[src/rtl/cdb_result_queue_pkg.sv]
// Shared CDB definitions: result width, tag width, default queue depth and the
// broadcast entry type carried from a functional unit to the CDB arbiter.
package cdb_result_queue_pkg;

    localparam int unsigned XLEN         = 32;
    localparam int unsigned CDB_TAG_W    = 3;
    localparam int unsigned CDB_RQ_DEPTH = 4;

    typedef struct packed {
        logic [CDB_TAG_W-1:0] tag;
        logic [XLEN-1:0]      value;
    } CDB_ENTRY;

endpackage

[src/rtl/cdb_result_queue.sv]
// Per-FU show-ahead completion FIFO between a functional unit and the CDB
// arbiter; back-pressures the FU so a lost arbitration never drops a result.
module cdb_result_queue
    import cdb_result_queue_pkg::*;
#(
    parameter  int unsigned DEPTH = CDB_RQ_DEPTH,
    parameter  int unsigned TAG_W = CDB_TAG_W,
    localparam int unsigned CNT_W = $clog2(DEPTH + 1)
) (
    input  logic             clock_i,
    input  logic             reset_i,
    input  logic             squash_i,
    input  logic             fu_valid_i,
    input  logic [TAG_W-1:0] fu_tag_i,
    input  logic [XLEN-1:0]  fu_value_i,
    output logic             fu_ready_o,
    input  logic             cdb_clear_i,
    output logic             done_o,
    output logic [TAG_W-1:0] head_tag_o,
    output logic [XLEN-1:0]  head_value_o,
    output logic [CNT_W-1:0] count_o
);

    localparam int unsigned PTR_W = $clog2(DEPTH);

    typedef struct packed {
        logic [TAG_W-1:0] tag;
        logic [XLEN-1:0]  value;
    } entry_t;

    entry_t           mem_q [DEPTH];
    logic [PTR_W-1:0] rd_ptr_q, rd_ptr_d;
    logic [PTR_W-1:0] wr_ptr_q, wr_ptr_d;
    logic [CNT_W-1:0] count_q,  count_d;
    logic             push, pop;

    // fu_ready looks only at cdb_clear and state, never at fu_valid, so no loop.
    assign fu_ready_o = ~squash_i & ((count_q < CNT_W'(DEPTH)) | cdb_clear_i);
    assign done_o     = (count_q != '0);
    assign push       = fu_valid_i & fu_ready_o;
    assign pop        = cdb_clear_i & done_o;
    assign count_o    = count_q;

    always_comb begin
        head_tag_o   = '0;
        head_value_o = '0;
        if (done_o) begin
            head_tag_o   = mem_q[rd_ptr_q].tag;
            head_value_o = mem_q[rd_ptr_q].value;
        end
    end

    always_comb begin
        rd_ptr_d = rd_ptr_q;
        wr_ptr_d = wr_ptr_q;
        count_d  = count_q;
        if (squash_i) begin
            rd_ptr_d = '0;
            wr_ptr_d = '0;
            count_d  = '0;
        end else begin
            if (push) wr_ptr_d = wr_ptr_q + PTR_W'(1);
            if (pop)  rd_ptr_d = rd_ptr_q + PTR_W'(1);
            if (push && !pop)      count_d = count_q + CNT_W'(1);
            else if (pop && !push) count_d = count_q - CNT_W'(1);
        end
    end

    always_ff @(posedge clock_i or negedge reset_i) begin
        if (!reset_i) begin
            rd_ptr_q <= '0;
            wr_ptr_q <= '0;
            count_q  <= '0;
        end else begin
            rd_ptr_q <= rd_ptr_d;
            wr_ptr_q <= wr_ptr_d;
            count_q  <= count_d;
        end
    end

    // Storage carries no reset; count alone decides which slots are live.
    always_ff @(posedge clock_i) begin
        if (push) mem_q[wr_ptr_q] <= '{tag: fu_tag_i, value: fu_value_i};
    end

    a_full_push_needs_pop: assert property (@(posedge clock_i) disable iff (!reset_i)
        (push && count_q == CNT_W'(DEPTH)) |-> pop);
    a_count_bound: assert property (@(posedge clock_i) disable iff (!reset_i)
        count_q <= CNT_W'(DEPTH));
    a_done_known: assert property (@(posedge clock_i) disable iff (!reset_i)
        !$isunknown(done_o));

endmodule

[config.mk]
export PLATFORM = asap7
export DESIGN_NAME = cdb_result_queue
export DESIGN_NICKNAME = d
export VERILOG_FILES = /design/src/rtl/cdb_result_queue_pkg.sv /design/src/rtl/cdb_result_queue.sv
export SDC_FILE = /design/constraint.sdc
export NUM_CORES = 1
export LEC_CHECK = 0
export BUFFER_PORTS_ARGS = -buffer_cell BUFx2_ASAP7_75t_R
export CAP_MARGIN = 20
export CELL_PAD_IN_SITES_DETAIL_PLACEMENT = 0
export CELL_PAD_IN_SITES_GLOBAL_PLACEMENT = 1
export CORE_ASPECT_RATIO = 1.1
export CORE_MARGIN = 1
export CORE_UTILIZATION = 43
export CORNER = BC
export DETAILED_ROUTE_END_ITERATION = 8
export GPL_ROUTABILITY_DRIVEN = 0
export PLACE_DENSITY = 0.78
export SETUP_SLACK_MARGIN = 5.0
export SLEW_MARGIN = 20
export SYNTH_ARGS = -nofsm -noshare
export SYNTH_HDL_FRONTEND = slang
export SYNTH_SLANG_ARGS = --single-unit
[constraint.sdc]
# times in ps, capacitances in fF
create_clock -name clock_i -period 180 [get_ports clock_i]
set_input_delay 9 -clock clock_i [delete_from_list [all_inputs] [get_ports clock_i]]
set_output_delay 9 -clock clock_i [all_outputs]
set_load 1 [all_outputs]
== Yosys cells after proc, flatten, opt, wreduce, memory -nomap -nowiden ==
Memories as Yosys holds them, arrays and structs flattened.
Cells that the tools add are included.

* Add/subtract/negate cells: 4
* $lt $le $gt $ge: 1
* Multiplexer cells: 11
* Bitwise logic cells: 5
* Reductions and logical operators: 8

{| class="wikitable"
|+ Operators with widths
! cell !! number
|-
| $mux W32 || 1
|-
| $mux W3 || 4
|-
| $mux W2 || 4
|-
| $reduce_bool A3 Y1 || 2
|-
| $add A2 B1 Y2 const B || 2
|-
| $reduce_bool A2 Y1 || 2
|-
| $add A3 B1 Y3 const B || 1
|-
| $and A1 B1 Y1 || 3
|-
| $lt A3 B3 Y1 const B || 1
|-
| $sub A3 B1 Y3 const B || 1
|-
| $logic_and A1 B1 Y1 || 2
|-
| $logic_not A1 Y1 || 2
|-
| $mux W1 || 2
|-
| $not A1 Y1 || 1
|-
| $or A1 B1 Y1 || 1
|}

* Register bits after elaboration: 7
* Memory bits (writable): 140
* Bits of input ports: 40
* Memories: 1

{| class="wikitable"
|+ Memory list
! name !! words !! width !! read ports !! clocked after memory_dff !! write ports !! line !! RTL
|-
| mem_q || 4 || 35 || 1 || 0 || 1 || cdb_result_queue.sv:31 || <nowiki>entry_t mem_q [DEPTH];</nowiki>
|}

== Longest topological paths before layout ==
Gate-level depths: netlist of the first run.

* Depth after elaboration: 9
* Mapped depth: 7
* Gate-level depth less buffers: 4

== Least setup slack after synthesis of the first run ==
Ideal clock, no wire load.

* Path type: register to register
* Start point: register count_q[2] (netlist: count_o[2])
* End point: memory mem_q[3][29] (netlist bit)
* Data arrival time: 161.8 ps
* Data required time: 165.0 ps
* Path slack: 3.1 ps
* Stages on the path, launching flop included: 8
* Clock period less this slack: 176.9 ps
* Cell sequence: DFFASRHQNx1 > BUFx6f > NOR2x1 > OR5x1 > BUFx6f > BUFx6f > NAND2x1 > OA21x2

* Longest elaborated chain between the ends: 6

{| class="wikitable"
|+ Ends and longest elaborated chain
! item !! line !! RTL
|-
| start, declared || cdb_result_queue.sv:34 || <nowiki>logic [CNT_W-1:0] count_q, count_d;</nowiki>
|-
| start signal, assigned || cdb_result_queue.sv:77 || <nowiki>count_q <= count_d;</nowiki>
|-
| $lt A3 B3 Y1 || cdb_result_queue.sv:38 || <nowiki>assign fu_ready_o = ~squash_i & ((count_q < CNT_W'(DEPTH)) | cdb_clear_i);</nowiki>
|-
| $or A1 B1 Y1 || cdb_result_queue.sv:38 ||
|-
| $and A1 B1 Y1 || cdb_result_queue.sv:38 ||
|-
| $and A1 B1 Y1 || cdb_result_queue.sv:40 || <nowiki>assign push = fu_valid_i & fu_ready_o;</nowiki>
|-
| $mux W1 || cdb_result_queue.sv:83 || <nowiki>if (push) mem_q[wr_ptr_q] <= '{tag: fu_tag_i, value: fu_value_i};</nowiki>
|-
| $mux W1 (implied by the code) || cdb_result_queue.sv:83 ||
|-
| end, declared || cdb_result_queue.sv:31 ||
|}

No other way between the ends.

== Worst setup path after layout of the first run ==
* Start point: register rd_ptr_q[0]
* End point: output port head_value_o[13]

* Longest elaborated chain between the ends: 2

{| class="wikitable"
|+ Ends and longest elaborated chain
! item !! line !! RTL
|-
| start, declared || cdb_result_queue.sv:32 || <nowiki>logic [PTR_W-1:0] rd_ptr_q, rd_ptr_d;</nowiki>
|-
| start signal, assigned || cdb_result_queue.sv:75 || <nowiki>rd_ptr_q <= rd_ptr_d;</nowiki>
|-
| $mem_v2 Z4 W35 || - ||
|-
| $mux W32 || cdb_result_queue.sv:47 || <nowiki>if (done_o) begin</nowiki>
|-
| end, declared || cdb_result_queue.sv:20 || <nowiki>output logic [XLEN-1:0] head_value_o,</nowiki>
|}

No other way between the ends.

==> summary.md, run 1 <==
| Metric | Value |
|---|---|
| RSZ-0062 raised after global routing | yes |
| GRT overflow | 0 |
| Most frequent cells in the layout | 213 x BUFx2, 140 x DFFHQNx1, 110 x AO21x1 |
| Hold Vio Cnt, Final | 0 |
| Top FF cell, synth | DFFHQNx1 |
| DRC marker count from the first detailed-route iteration | around 170 |
| Fin crit share | 128% |
| DRT antenna net count | 0 |
| Maximum root-to-sink buffer count | 2 |
| DR pass1 iterations | 3 |
| M4 wire length | between 150 and 200 um |
| R2R depth | 7 |
| Ys async rst share | around 4.8% |
| Core area | roughly 230 um^2 |
| Post-Syn Instances | 783 |
| Register area share after synthesis | between 40 and 50% |
| Total track usage | around 8.0% |
| Clk_skew | around 4.1 ps |
| Synth top area share | between 40% and 50% |
| Warnings, synthesis | 1 |
| Final Max Slew Viols | 0 |
| Layout Nets | around 1100 |
| Critical path arrival | ~220 ps |
| Failing checks | negative setup slack |
| Fillers | ~1200 |
| Via/cell ratio | ~6.4 |
| Setup Viol. Count Final | 102 |
| Mapped cell area | about 100 um^2 |
| PortBufs | between 70 and 80 |
| Startpoint Class | register |
| Largest net degree at the start of global routing | 35 |
| Layout area overhead | 39.9% |
| Root Buffer | BUFx4 |
| Crit path capture type | output port |
| Synth top area cells | DFFHQNx1 41%, AO21x1 9.5%, NOR2x1 9.4% |
| Setup TNS | -2176 ps |
| Die area | 300 um^2 |
| Via count | about 7800 |
| Commonest non-fill, non-tap cell in the layout | BUFx2 |
| Crit path time final | ~230 ps |
| WL/cell | between 1.5 and 2 um |
| Die width | roughly 17 um |
| CTS tree | done |
| Reg2reg end | mem_q[3][22] |
| Avg Inst Size Synth | roughly 0.13 um^2 |
| DRC | 0 |
| PD cells | between 30000 and 40000 mW/mm^2 |
| First-pass GRT wire length | ~3.2 mm |
| Static Leak | 102 nW |
| Worst slew pin tran | about 46 ps |
| Setup slack after layout | -50.5 ps |
| Synthesized flop and latch total | 147 |
| M3 WL | around 1.1 mm |
| CP endpoint | head_value_o[13] |
| Clock sinks | 147 |
| Crit Path Category | register to output port |
| Hold WS | approximately 3 ps |
| Fmax | between 4000 and 5000 MHz |
| Peak VDD IR | between 10 and 15 mV |
| Hpwl dp | 1.20 mm |
| M2 Wirelength | ~920 um |
| TritonCTS Buffers | 17 |
| CP startpoint | rd_ptr_q[0] |
| Synth cell types | 29 |
| Clock slew at reported path FFs | around 13 ps |
| HP Class | input port to register |
| Clk Latency, worst-skew pair | between 60 and 70 ps |
| Outcome | finished with violations |
| H-Tree Depth | 4 |
| R2r setup slk | -20 ps |
| Die boundary height | ~18 um |
| Initial core utilization | a little over two fifths |
| Worst Path Required | approximately 170 ps |
| Reg2Reg Launch Point | count_o[2] |
| Crit-path max FO | 22 |
| Rows | 59 |
| Biggest area consumer among synthesized cells | DFFHQNx1 |
| Rel. slew slack | 85.7% |
| ANT cells | 0 |
| Number of global-route vias before repair | around 6900 |
| Total placed instance area | about 110 um^2 |
| I/O Pins | 80 |
| Post-route cell area | 141 um^2 |
| Ratio of cells with drive above 1 in the final layout | 53.4% |
| Final WL | 2.27 mm |
| Final Util | 61.0% |
| Max cap viols | 0 |
## worst min path at each step
stage / slack (ps) / endpoint / from / depth (start not counted)
CTS: 0.02 / mem_q[1][18] / fu_value_i[18] / 5
floorplan: -8 / count_o[0] / reset_i / 0
finish: 3 / mem_q[0][34] / fu_tag_i[2] / 5
global placement: 14 / count_o[2] / reset_i / 1
global route: 0.04 / mem_q[0][34] / fu_tag_i[2] / 5
detailed placement: 14 / count_o[1] / reset_i / 1
## final cells by class
class,count,area (um^2),share of cell area (%)
Inverter,80,3.59,2.54
Clock inverter,6,0.467,0.331
Tie cell,7,0.306,0.217
Tap cell,118,3.44,2.44
Clock buffer,26,4.72,3.35
Multi-Input combinational cell,495,51.7,36.6
Timing Repair Buffer,330,33.4,23.7
Sequential cell,147,43.5,30.8
## sequential cells by signal (all words and copies together) (netlist names)
name      flops
mem_q       140
rd_ptr_q      2
count_o       3
wr_ptr_q      2
## kinds of logic after synthesis
logic type | synth area share (%)
AOI/OAI and AO/OA | 25.6
xor gates and xnor gates | 0.159
buffers and inverters | 9.65
DFF | 43.1
other | 0.0434
and+or+nand+nor | 21.4
## metal layers
metal	global-route usage [%]	share of wire, %	vias up
M5	1.87	1.9	0
M6	0	0	0
M1	-	-	3164
M3	16.4	50	349
M4	2.47	7.6	55
M7	0	0	-
M2	18.1	41	4217
## power breakdown
part | switching, mW | internal [mW] | total (mW)
Sequential | 0.335 | 1.82 | 2.16
Combinational | 0.482 | 0.848 | 1.33
Clock | 0.498 | 0.726 | 1.22
## worst max-delay path, cell delays in order (launching register included)
cell	delay (ps)
DFFASRHQNx1	49
BUFx6f	21
BUFx12f	17
NAND2x1	14
OA211x2	21
OA21x2	16
BUFx3	12
## cell usage after synthesis, drive strengths merged (2+ instances only)
| library cell | instances |
|---|---|
| AND2 | 2 |
| AND3 | 4 |
| AND5 | 4 |
| AO21 | 110 |
| AOI21 | 2 |
| BUF | 61 |
| DFFASRHQN | 7 |
| DFFHQN | 140 |
| INV | 80 |
| NAND2 | 106 |
| NOR2 | 108 |
| OA21 | 73 |
| OA211 | 71 |
| OR3 | 6 |
## per-stage QoR
| step | std cells | setup WS, ps | power, mW |
|---|---|---|---|
| floorplan | 789 | 5.37 | 3.08 |
| global placement | 962 | -3.62 | 3.22 |
| detailed placement | 962 | -3.12 | 3.23 |
| CTS | 1159 | -47.5 | 4.56 |
| global route | 1209 | -55.8 | 4.84 |
| finish | 1209 | -50.5 | 4.71 |
## what timing repair did
action,in CTS,in global routing
pin swaps,3,9
setup endpoints to repair,61,166
gates cloned,9,27
setup buffers,7,22
hold buffers,149,3
resized for setup,83,113
hold endpoints to repair,154,8
Power figures use the tool's default switching activity.
==> inputs of run 2 (changes only) <==
- CAP_MARGIN: 20 -> 10
- CORE_ASPECT_RATIO: 1.1 -> 1.75
==> run 2 against run 1 <==
Compared with the run above: the run still ends with negative setup slack unresolved; first-iteration DRC count down 53%; sequential share of layout area down 0.94 points; die area grew 0.78%; sequential power hardly changed; clock skew increased by 0.50 ps; cell count rose by 2.5%; critical path depth rose by 1; maximum frequency down 0.56%; highest routed layer unchanged.
==> summary.md, run 2 (synthesized netlist as in run 1, its figures left out) <==
| Metric | Value |
|---|---|
| Multi-input gate area | 53.0 um^2 (was 51.7 um^2) |
| M3 WL | 1.33 mm (was 1.13 mm) |
| Clock slew at reported path FFs | 11 ps (was 13 ps) |
| Startpoint Class | register (unchanged) |
| H-Tree Depth | 4 (unchanged) |
| First-pass GRT wire length | 3.42 mm (was 3.16 mm) |
| GRT overflow | 0 (unchanged) |
| Crit path capture type | output port (unchanged) |
| Worst slew pin tran | 48.7 ps (was 45.8 ps) |
| CP most frequent cell | BUFx6f |
| Via count | 7840 (was 7785) |
| Post-route cell area | 145 um^2 (was 141 um^2) |
| Max reg flops | 140 (unchanged) |
| Layout area overhead | 44.3% (was 39.9%) |
| Top delay family on crit path | buffers and inverters (unchanged) |
| Number of global-route vias before repair | 7099 (was 6855) |
| Ratio of cells with drive above 1 in the final layout | 56.3% (was 53.4%) |
| HP Class | input port to register (unchanged) |
| Outcome | finished with violations (unchanged) |
| Final total power | 4.90 mW (was 4.71 mW) |
| DR pass1 iterations | 3 (unchanged) |
| Placed insts | 993 (was 962) |
| Crit Path Category | register to output port (unchanged) |
| Largest net degree at the start of global routing | 33 (was 35) |
| Die width | 13.6 um (was 16.6 um) |
| DRC | 0 (unchanged) |
| Final Max Slew Viols | 0 (unchanged) |
| Commonest non-fill, non-tap cell in the layout | BUFx2 (unchanged) |
| Place WS | -3.94 ps (was -3.12 ps) |
| Worst Path Required | 171 ps (about the same) |
| Clock sinks | 147 (unchanged) |
| M4 wire length | 163 um (was 172 um) |
| Initial core utilization | 43.9% (was 43.6%) |
| Finished Layout Cells | 1239 (was 1209) |
| Maximum root-to-sink buffer count | 2 (unchanged) |
| Crit path cell chain | BUFx6f > BUFx6f > BUFx12f > NAND2x1 > OA211x2 > OA21x2 > BUFx2 (was BUFx6f > BUFx12f > NAND2x1 > OA211x2 > OA21x2 > BUFx3) |
| Static Leak | 108 nW (was 102 nW) |
| TritonCTS Buffers | 17 (unchanged) |
| Rel. slew slack | 84.8% (was 85.7%) |
| Total track usage | 8.95% (was 7.99%) |
| Max cap viols | 0 (unchanged) |
| PortBufs | 79 (unchanged) |
| I/O Pins | 80 (unchanged) |
| Crit-path max FO | 16 (was 22) |
| Critical path arrival | 223 ps (was 221 ps) |
| DRC marker count from the first detailed-route iteration | 79 (was 168) |
| Via/cell ratio | 6.33 (was 6.44) |
| Rows | 74 (was 59) |
| Crit path buf inv count | 4 (was 3) |
| Clk Latency, worst-skew pair | 63 ps (was 62 ps) |
| WL/cell | 1.97 um (was 1.88 um) |
| Total placed instance area | 110 um^2 (was 109 um^2) |
| Slowest stage delay, CP | 42 ps (was 49 ps) |
| CTS tree | done (unchanged) |
| Fillers | 1142 (was 1219) |
| Hpwl dp | 1.21 mm (was 1.20 mm) |
| Fin crit share | 129% (was 128%) |
| PD cells | 33700 mW/mm^2 (was 33400 mW/mm^2) |
| Hold Vio Cnt, Final | 0 (unchanged) |
| RSZ-0062 raised after global routing | yes (unchanged) |
| Most frequent cells in the layout | 222 x BUFx2, 140 x DFFHQNx1, 110 x AO21x1 (was 213 x BUFx2, 140 x DFFHQNx1, 110 x AO21x1) |
| Clk_skew | 4.57 ps (was 4.06 ps) |
| Crit-path slowest cell | DFFASRHQNx1 (unchanged) |
| Core area | 230 um^2 (was 231 um^2) |
| Setup slack after layout | -51.7 ps (was -50.5 ps) |
| ANT cells | 0 (unchanged) |
| Reg area | 43.5 um^2 (unchanged) |
| Die boundary height | 22.3 um (was 18.1 um) |
| M2 Wirelength | 892 um (was 924 um) |
| Crit path time final | 232 ps (was 230 ps) |
| DRT antenna net count | 0 (unchanged) |
| Die area | 302 um^2 (was 300 um^2) |
| Final Util | 63.3% (was 61.0%) |
| Layout Nets | 1121 (was 1118) |
| Setup Viol. Count Final | 160 (was 102) |
| Peak VDD IR | 9.63 mV (was 12.3 mV) |
| Top sig layer | M5 (unchanged) |
| Final WL | 2.44 mm (was 2.27 mm) |
| Failing checks | negative setup slack (unchanged) |
| Root Buffer | BUFx4 (unchanged) |
| Reg with most FFs | mem_q (unchanged) |
| Fmax | 4320 MHz (was 4340 MHz) |
[run 2: final cells by class]
type	count	area share (%)
Multi-Input combinational cell	494	36.4
Timing Repair Buffer	334	24.1
Clock buffer	29	3.84
Inverter	80	2.52
Tap cell	148	2.97
Sequential cell	147	29.9
Tie cell	7	0.210
[run 2: routing by layer]
metal / up-vias / global-route usage, %
M7: - / 0
M6: 0 / 0
M5: 0 / 2.79
M4: 56 / 2.60
M3: 354 / 19.4
M2: 4267 / 18.5
M1: 3163 / -
[run 2: report_power, final]
group | internal (mW) | leakage (nW) | switching, mW | total, mW
sequential | 1.82 | 21.5 | 0.363 | 2.18
clock | 0.852 | 5.24 | 0.467 | 1.32
combinational | 0.896 | 81.4 | 0.497 | 1.39
total | 3.57 | 108 | 1.33 | 4.90
[run 2: worst paths after layout]
path | depth (start not counted) | from | slack [ps] | end
setup / recovery | 7 | rd_ptr_q[0] | -52 | head_value_o[9]
hold / removal | 5 | fu_value_i[14] | 3 | mem_q[2][14]
setup reg to reg | 7 | count_o[2] | -19 | mem_q[3][16]
hold reg to reg | 2 | mem_q[3][17] | 45 | mem_q[3][17]
max in group asynchronous | 7 | reset_i | 153 | wr_ptr_q[0]
min in group asynchronous | 7 | reset_i | 9 | rd_ptr_q[1]
[run 2: repair_timing]
item,CTS,global route
hold buffers,152,1
setup endpoints to repair,71,177
setup buffers,11,17
hold endpoints to repair,154,2
pin swaps,6,18
resized for setup,109,143
cloned,17,21
[run 2: metrics by stage]
step	hold slack, ps	setup TNS [ps]
5_1_grt	0.210	-3728
3_5_place_dp	14.1	-69.3
4_1_cts	0.0716	-1948
3_3_place_gp	14.3	-15.7
6_report	3.27	-2881
2_1_floorplan	-7.90	0
[run 2: worst reg2reg max path: cells and delay by family, from the launching register on]
family,cells,stage delay (ps)
AOI/OAI and AO/OA,1,16
buffers and inverters,3,60
DFF,1,43
and+or+nand+nor,3,70
==> inputs of run 3 (changes only) <==
- CORE_UTILIZATION: 43 -> 45
- HOLD_SLACK_MARGIN: default -> 6.0
- clock period: 180 -> 240 ps (I/O delays scaled with it)
==> run 3 against run 2 <==
Compared with the run above: the run now ends clean; critical path type unchanged; non-clock buffer count is 28 lower; critical endpoint is now head_value_o[16]; sequential cell count did not move; via count is 2.5% lower; clock skew fell by 0.64 ps; sequential share of layout area rose by 3.0 points; final area is 9.1% lower; die area is 3.9% lower; largest power group unchanged.
==> summary.md, run 3 (synthesized netlist as in run 1, its figures left out) <==
| Metric | Value |
|---|---|
| Rel. slew slack | 70.4% (was 84.8%) |
| Crit Path Category | register to output port (unchanged) |
| H-Tree Depth | 4 (unchanged) |
| Number of global-route vias before repair | 7538 (was 7099) |
| WL/cell | 1.81 um (was 1.97 um) |
| PD cells | 27800 mW/mm^2 (was 33700 mW/mm^2) |
| Worst Path Required | 228 ps (was 171 ps) |
| R2r setup slk | 21 ps (was -19 ps) |
| Clock sinks | 147 (unchanged) |
| I/O Pins | 80 (unchanged) |
| ANT cells | 0 (unchanged) |
| Commonest non-fill, non-tap cell in the layout | BUFx2 (unchanged) |
| Reg with most FFs | mem_q (unchanged) |
| HP Class | input port to register (unchanged) |
| Peak VDD IR | 11.4 mV (was 9.63 mV) |
| DRC marker count from the first detailed-route iteration | 112 (was 79) |
| Critical path arrival | 225 ps (was 223 ps) |
| Max cap viols | 0 (unchanged) |
| Setup slack after layout | 2.82 ps (was -51.7 ps) |
| Maximum root-to-sink buffer count | 2 (unchanged) |
| Worst slew pin tran | 94.6 ps (was 48.7 ps) |
| Hpwl dp | 1.24 mm (was 1.21 mm) |
| Int Pwr | 2.68 mW (was 3.57 mW) |
| Final WL | 2.19 mm (was 2.44 mm) |
| Largest net degree at the start of global routing | 49 (was 33) |
| Fin crit share | 98.8% |
| Clock slew at reported path FFs | 12 ps (was 11 ps) |
| Reg2reg end | mem_q[3][22] (was mem_q[3][16]) |
| GRT overflow | 0 (unchanged) |
| Max reg flops | 140 (unchanged) |
| Place WS | 32.1 ps (was -3.94 ps) |
| Fmax | 4220 MHz |
| Die area | 290 um^2 (was 302 um^2) |
| Via/cell ratio | 6.31 (was 6.33) |
| Die width | 13.3 um (was 13.6 um) |
| Clk Latency, worst-skew pair | 62 ps (was 63 ps) |
| Most frequent cells in the layout | 263 x BUFx2, 140 x DFFHQNx1, 110 x AO21x1 (was 222 x BUFx2, 140 x DFFHQNx1, 110 x AO21x1) |
| Clk_skew | 3.93 ps (was 4.57 ps) |
| Crit path time final | ~240 ps |
| TritonCTS Buffers | 17 (unchanged) |
| Outcome | complete, no violations (was finished with violations) |
| CTS tree | done (unchanged) |
| Reg2Reg Launch Point | count_o[2] (unchanged) |
| Comb power frac | 27.5% (was 28.5%) |
| Layout area overhead | 31.2% (was 44.3%) |
| CP endpoint | head_value_o[16] (was head_value_o[9]) |
| First-pass GRT wire length | 3.44 mm (was 3.42 mm) |
| Rows | 73 (was 74) |
| DRC | 0 (unchanged) |
| RSZ-0062 raised after global routing | yes (unchanged) |
| DRT antenna net count | 0 (unchanged) |
| Ratio of cells with drive above 1 in the final layout | 47.8% (was 56.3%) |
| Net Sw Power | 0.998 mW (was 1.33 mW) |
| Sequential power share | 43.4% (was 44.6%) |
| R2R depth | 6 (was 7) |
| Startpoint Class | register (unchanged) |
| Die boundary height | 21.8 um (was 22.3 um) |
| Clock share of power | 29.1% (was 26.9%) |
| Crit-path max FO | 34 (was 16) |
| Hold Vio Cnt, Final | 0 (unchanged) |
| Setup Viol. Count Final | 0 (was 160) |
| Initial core utilization | 45.3% (was 43.9%) |
| Layout Nets | 1093 (was 1121) |
| Static Leak | 87.2 nW (was 108 nW) |
| Total track usage | 9.08% (was 8.95%) |
| Via count | 7647 (was 7840) |
| Root Buffer | BUFx4 (unchanged) |
| Final Util | 59.5% (was 63.3%) |
| DR pass1 iterations | 3 (unchanged) |
| CP startpoint | rd_ptr_q[0] (unchanged) |
| Core area | 222 um^2 (was 230 um^2) |
| Crit path capture type | output port (unchanged) |
| Final Max Slew Viols | 0 (unchanged) |
| PortBufs | 79 (unchanged) |
| Switching share of power | 27.1% (about the same) |
## run 3: cell count changes in the layout (fill, tap and decap cells not counted), sizes merged
cell,change
BUF,-32
INV,+7
## run 3: power groups by stage
stage	logic [mW]	registers [mW]	clock network, mW
2_1_floorplan	0.725	1.59	0
3_3_place_gp	0.800	1.60	0
3_5_place_dp	0.817	1.61	0
4_1_cts	0.961	1.58	1.08
5_1_grt	1.06	1.61	1.11
6_report	1.01	1.60	1.07
## run 3: worst min-delay path by stage
stage                     from          to  slack (ps)  depth (start not counted)
floorplan              reset_i  count_o[0]          -5                          0
global placement       reset_i  count_o[2]          17                          1
detailed placement     reset_i  count_o[1]          17                          1
CTS                 fu_valid_i  count_o[1]           7                          4
global route        fu_valid_i  count_o[1]           8                          4
finish                squash_i  count_o[2]          10                          6
## run 3: stage by stage
stage / TNS (ps) / total power, mW / cells / cell area [um^2] / hold slack [ps]
CTS: 0 / 3.62 / 1201 / 129 / 6.67
floorplan: 0 / 2.31 / 789 / 101 / -4.90
finish: 0 / 3.68 / 1212 / 132 / 9.66
detailed placement: 0 / 2.42 / 970 / 107 / 17.0
global placement: 0 / 2.40 / 970 / 107 / 17.1
global route: -93.0 / 3.78 / 1212 / 132 / 7.55
## run 3: repair_timing
| item | in CTS | in global routing |
|---|---|---|
| setup endpoints to repair | 34 | 35 |
| cloned | 4 | 7 |
| endpoints found under the hold margin | 154 | 0 |
| hold buffers | 191 | 0 |
| gates resized for setup | 8 | 46 |
| setup buffers | 4 | 5 |
| pin swaps | 0 | 13 |
## run 3: area by class of cell
| cell class | instances | area, um^2 |
|---|---|---|
| fillers | 1142 | 90.2 |
| multi-input cells | 494 | 48.6 |
| flip-flops and latches | 147 | 43.5 |
| repair buffers | 306 | 25.9 |
| clock buffers | 25 | 5.61 |
| well taps | 146 | 4.26 |
| inverters | 80 | 3.51 |
| clock inverters | 7 | 0.598 |
| tie cells | 7 | 0.306 |
## run 3: critical path: stages, from the launching register on
cell and delay, ps:
DFFASRHQNx1 43, BUFx6f 20, BUFx16f 20, NAND2x2 16
OA211x2 21, OA21x2 16, BUFx2 13
## run 3: routing by layer
| metal | GRT usage [%] | wire, um |
|---|---|---|
| M4 | 2.46 | 152 |
| M6 | 0 | 0 |
| M5 | 2.45 | 46 |
| M7 | 0 | 0 |
| M3 | 20.9 | 1220 |
| M2 | 18.0 | 774 |
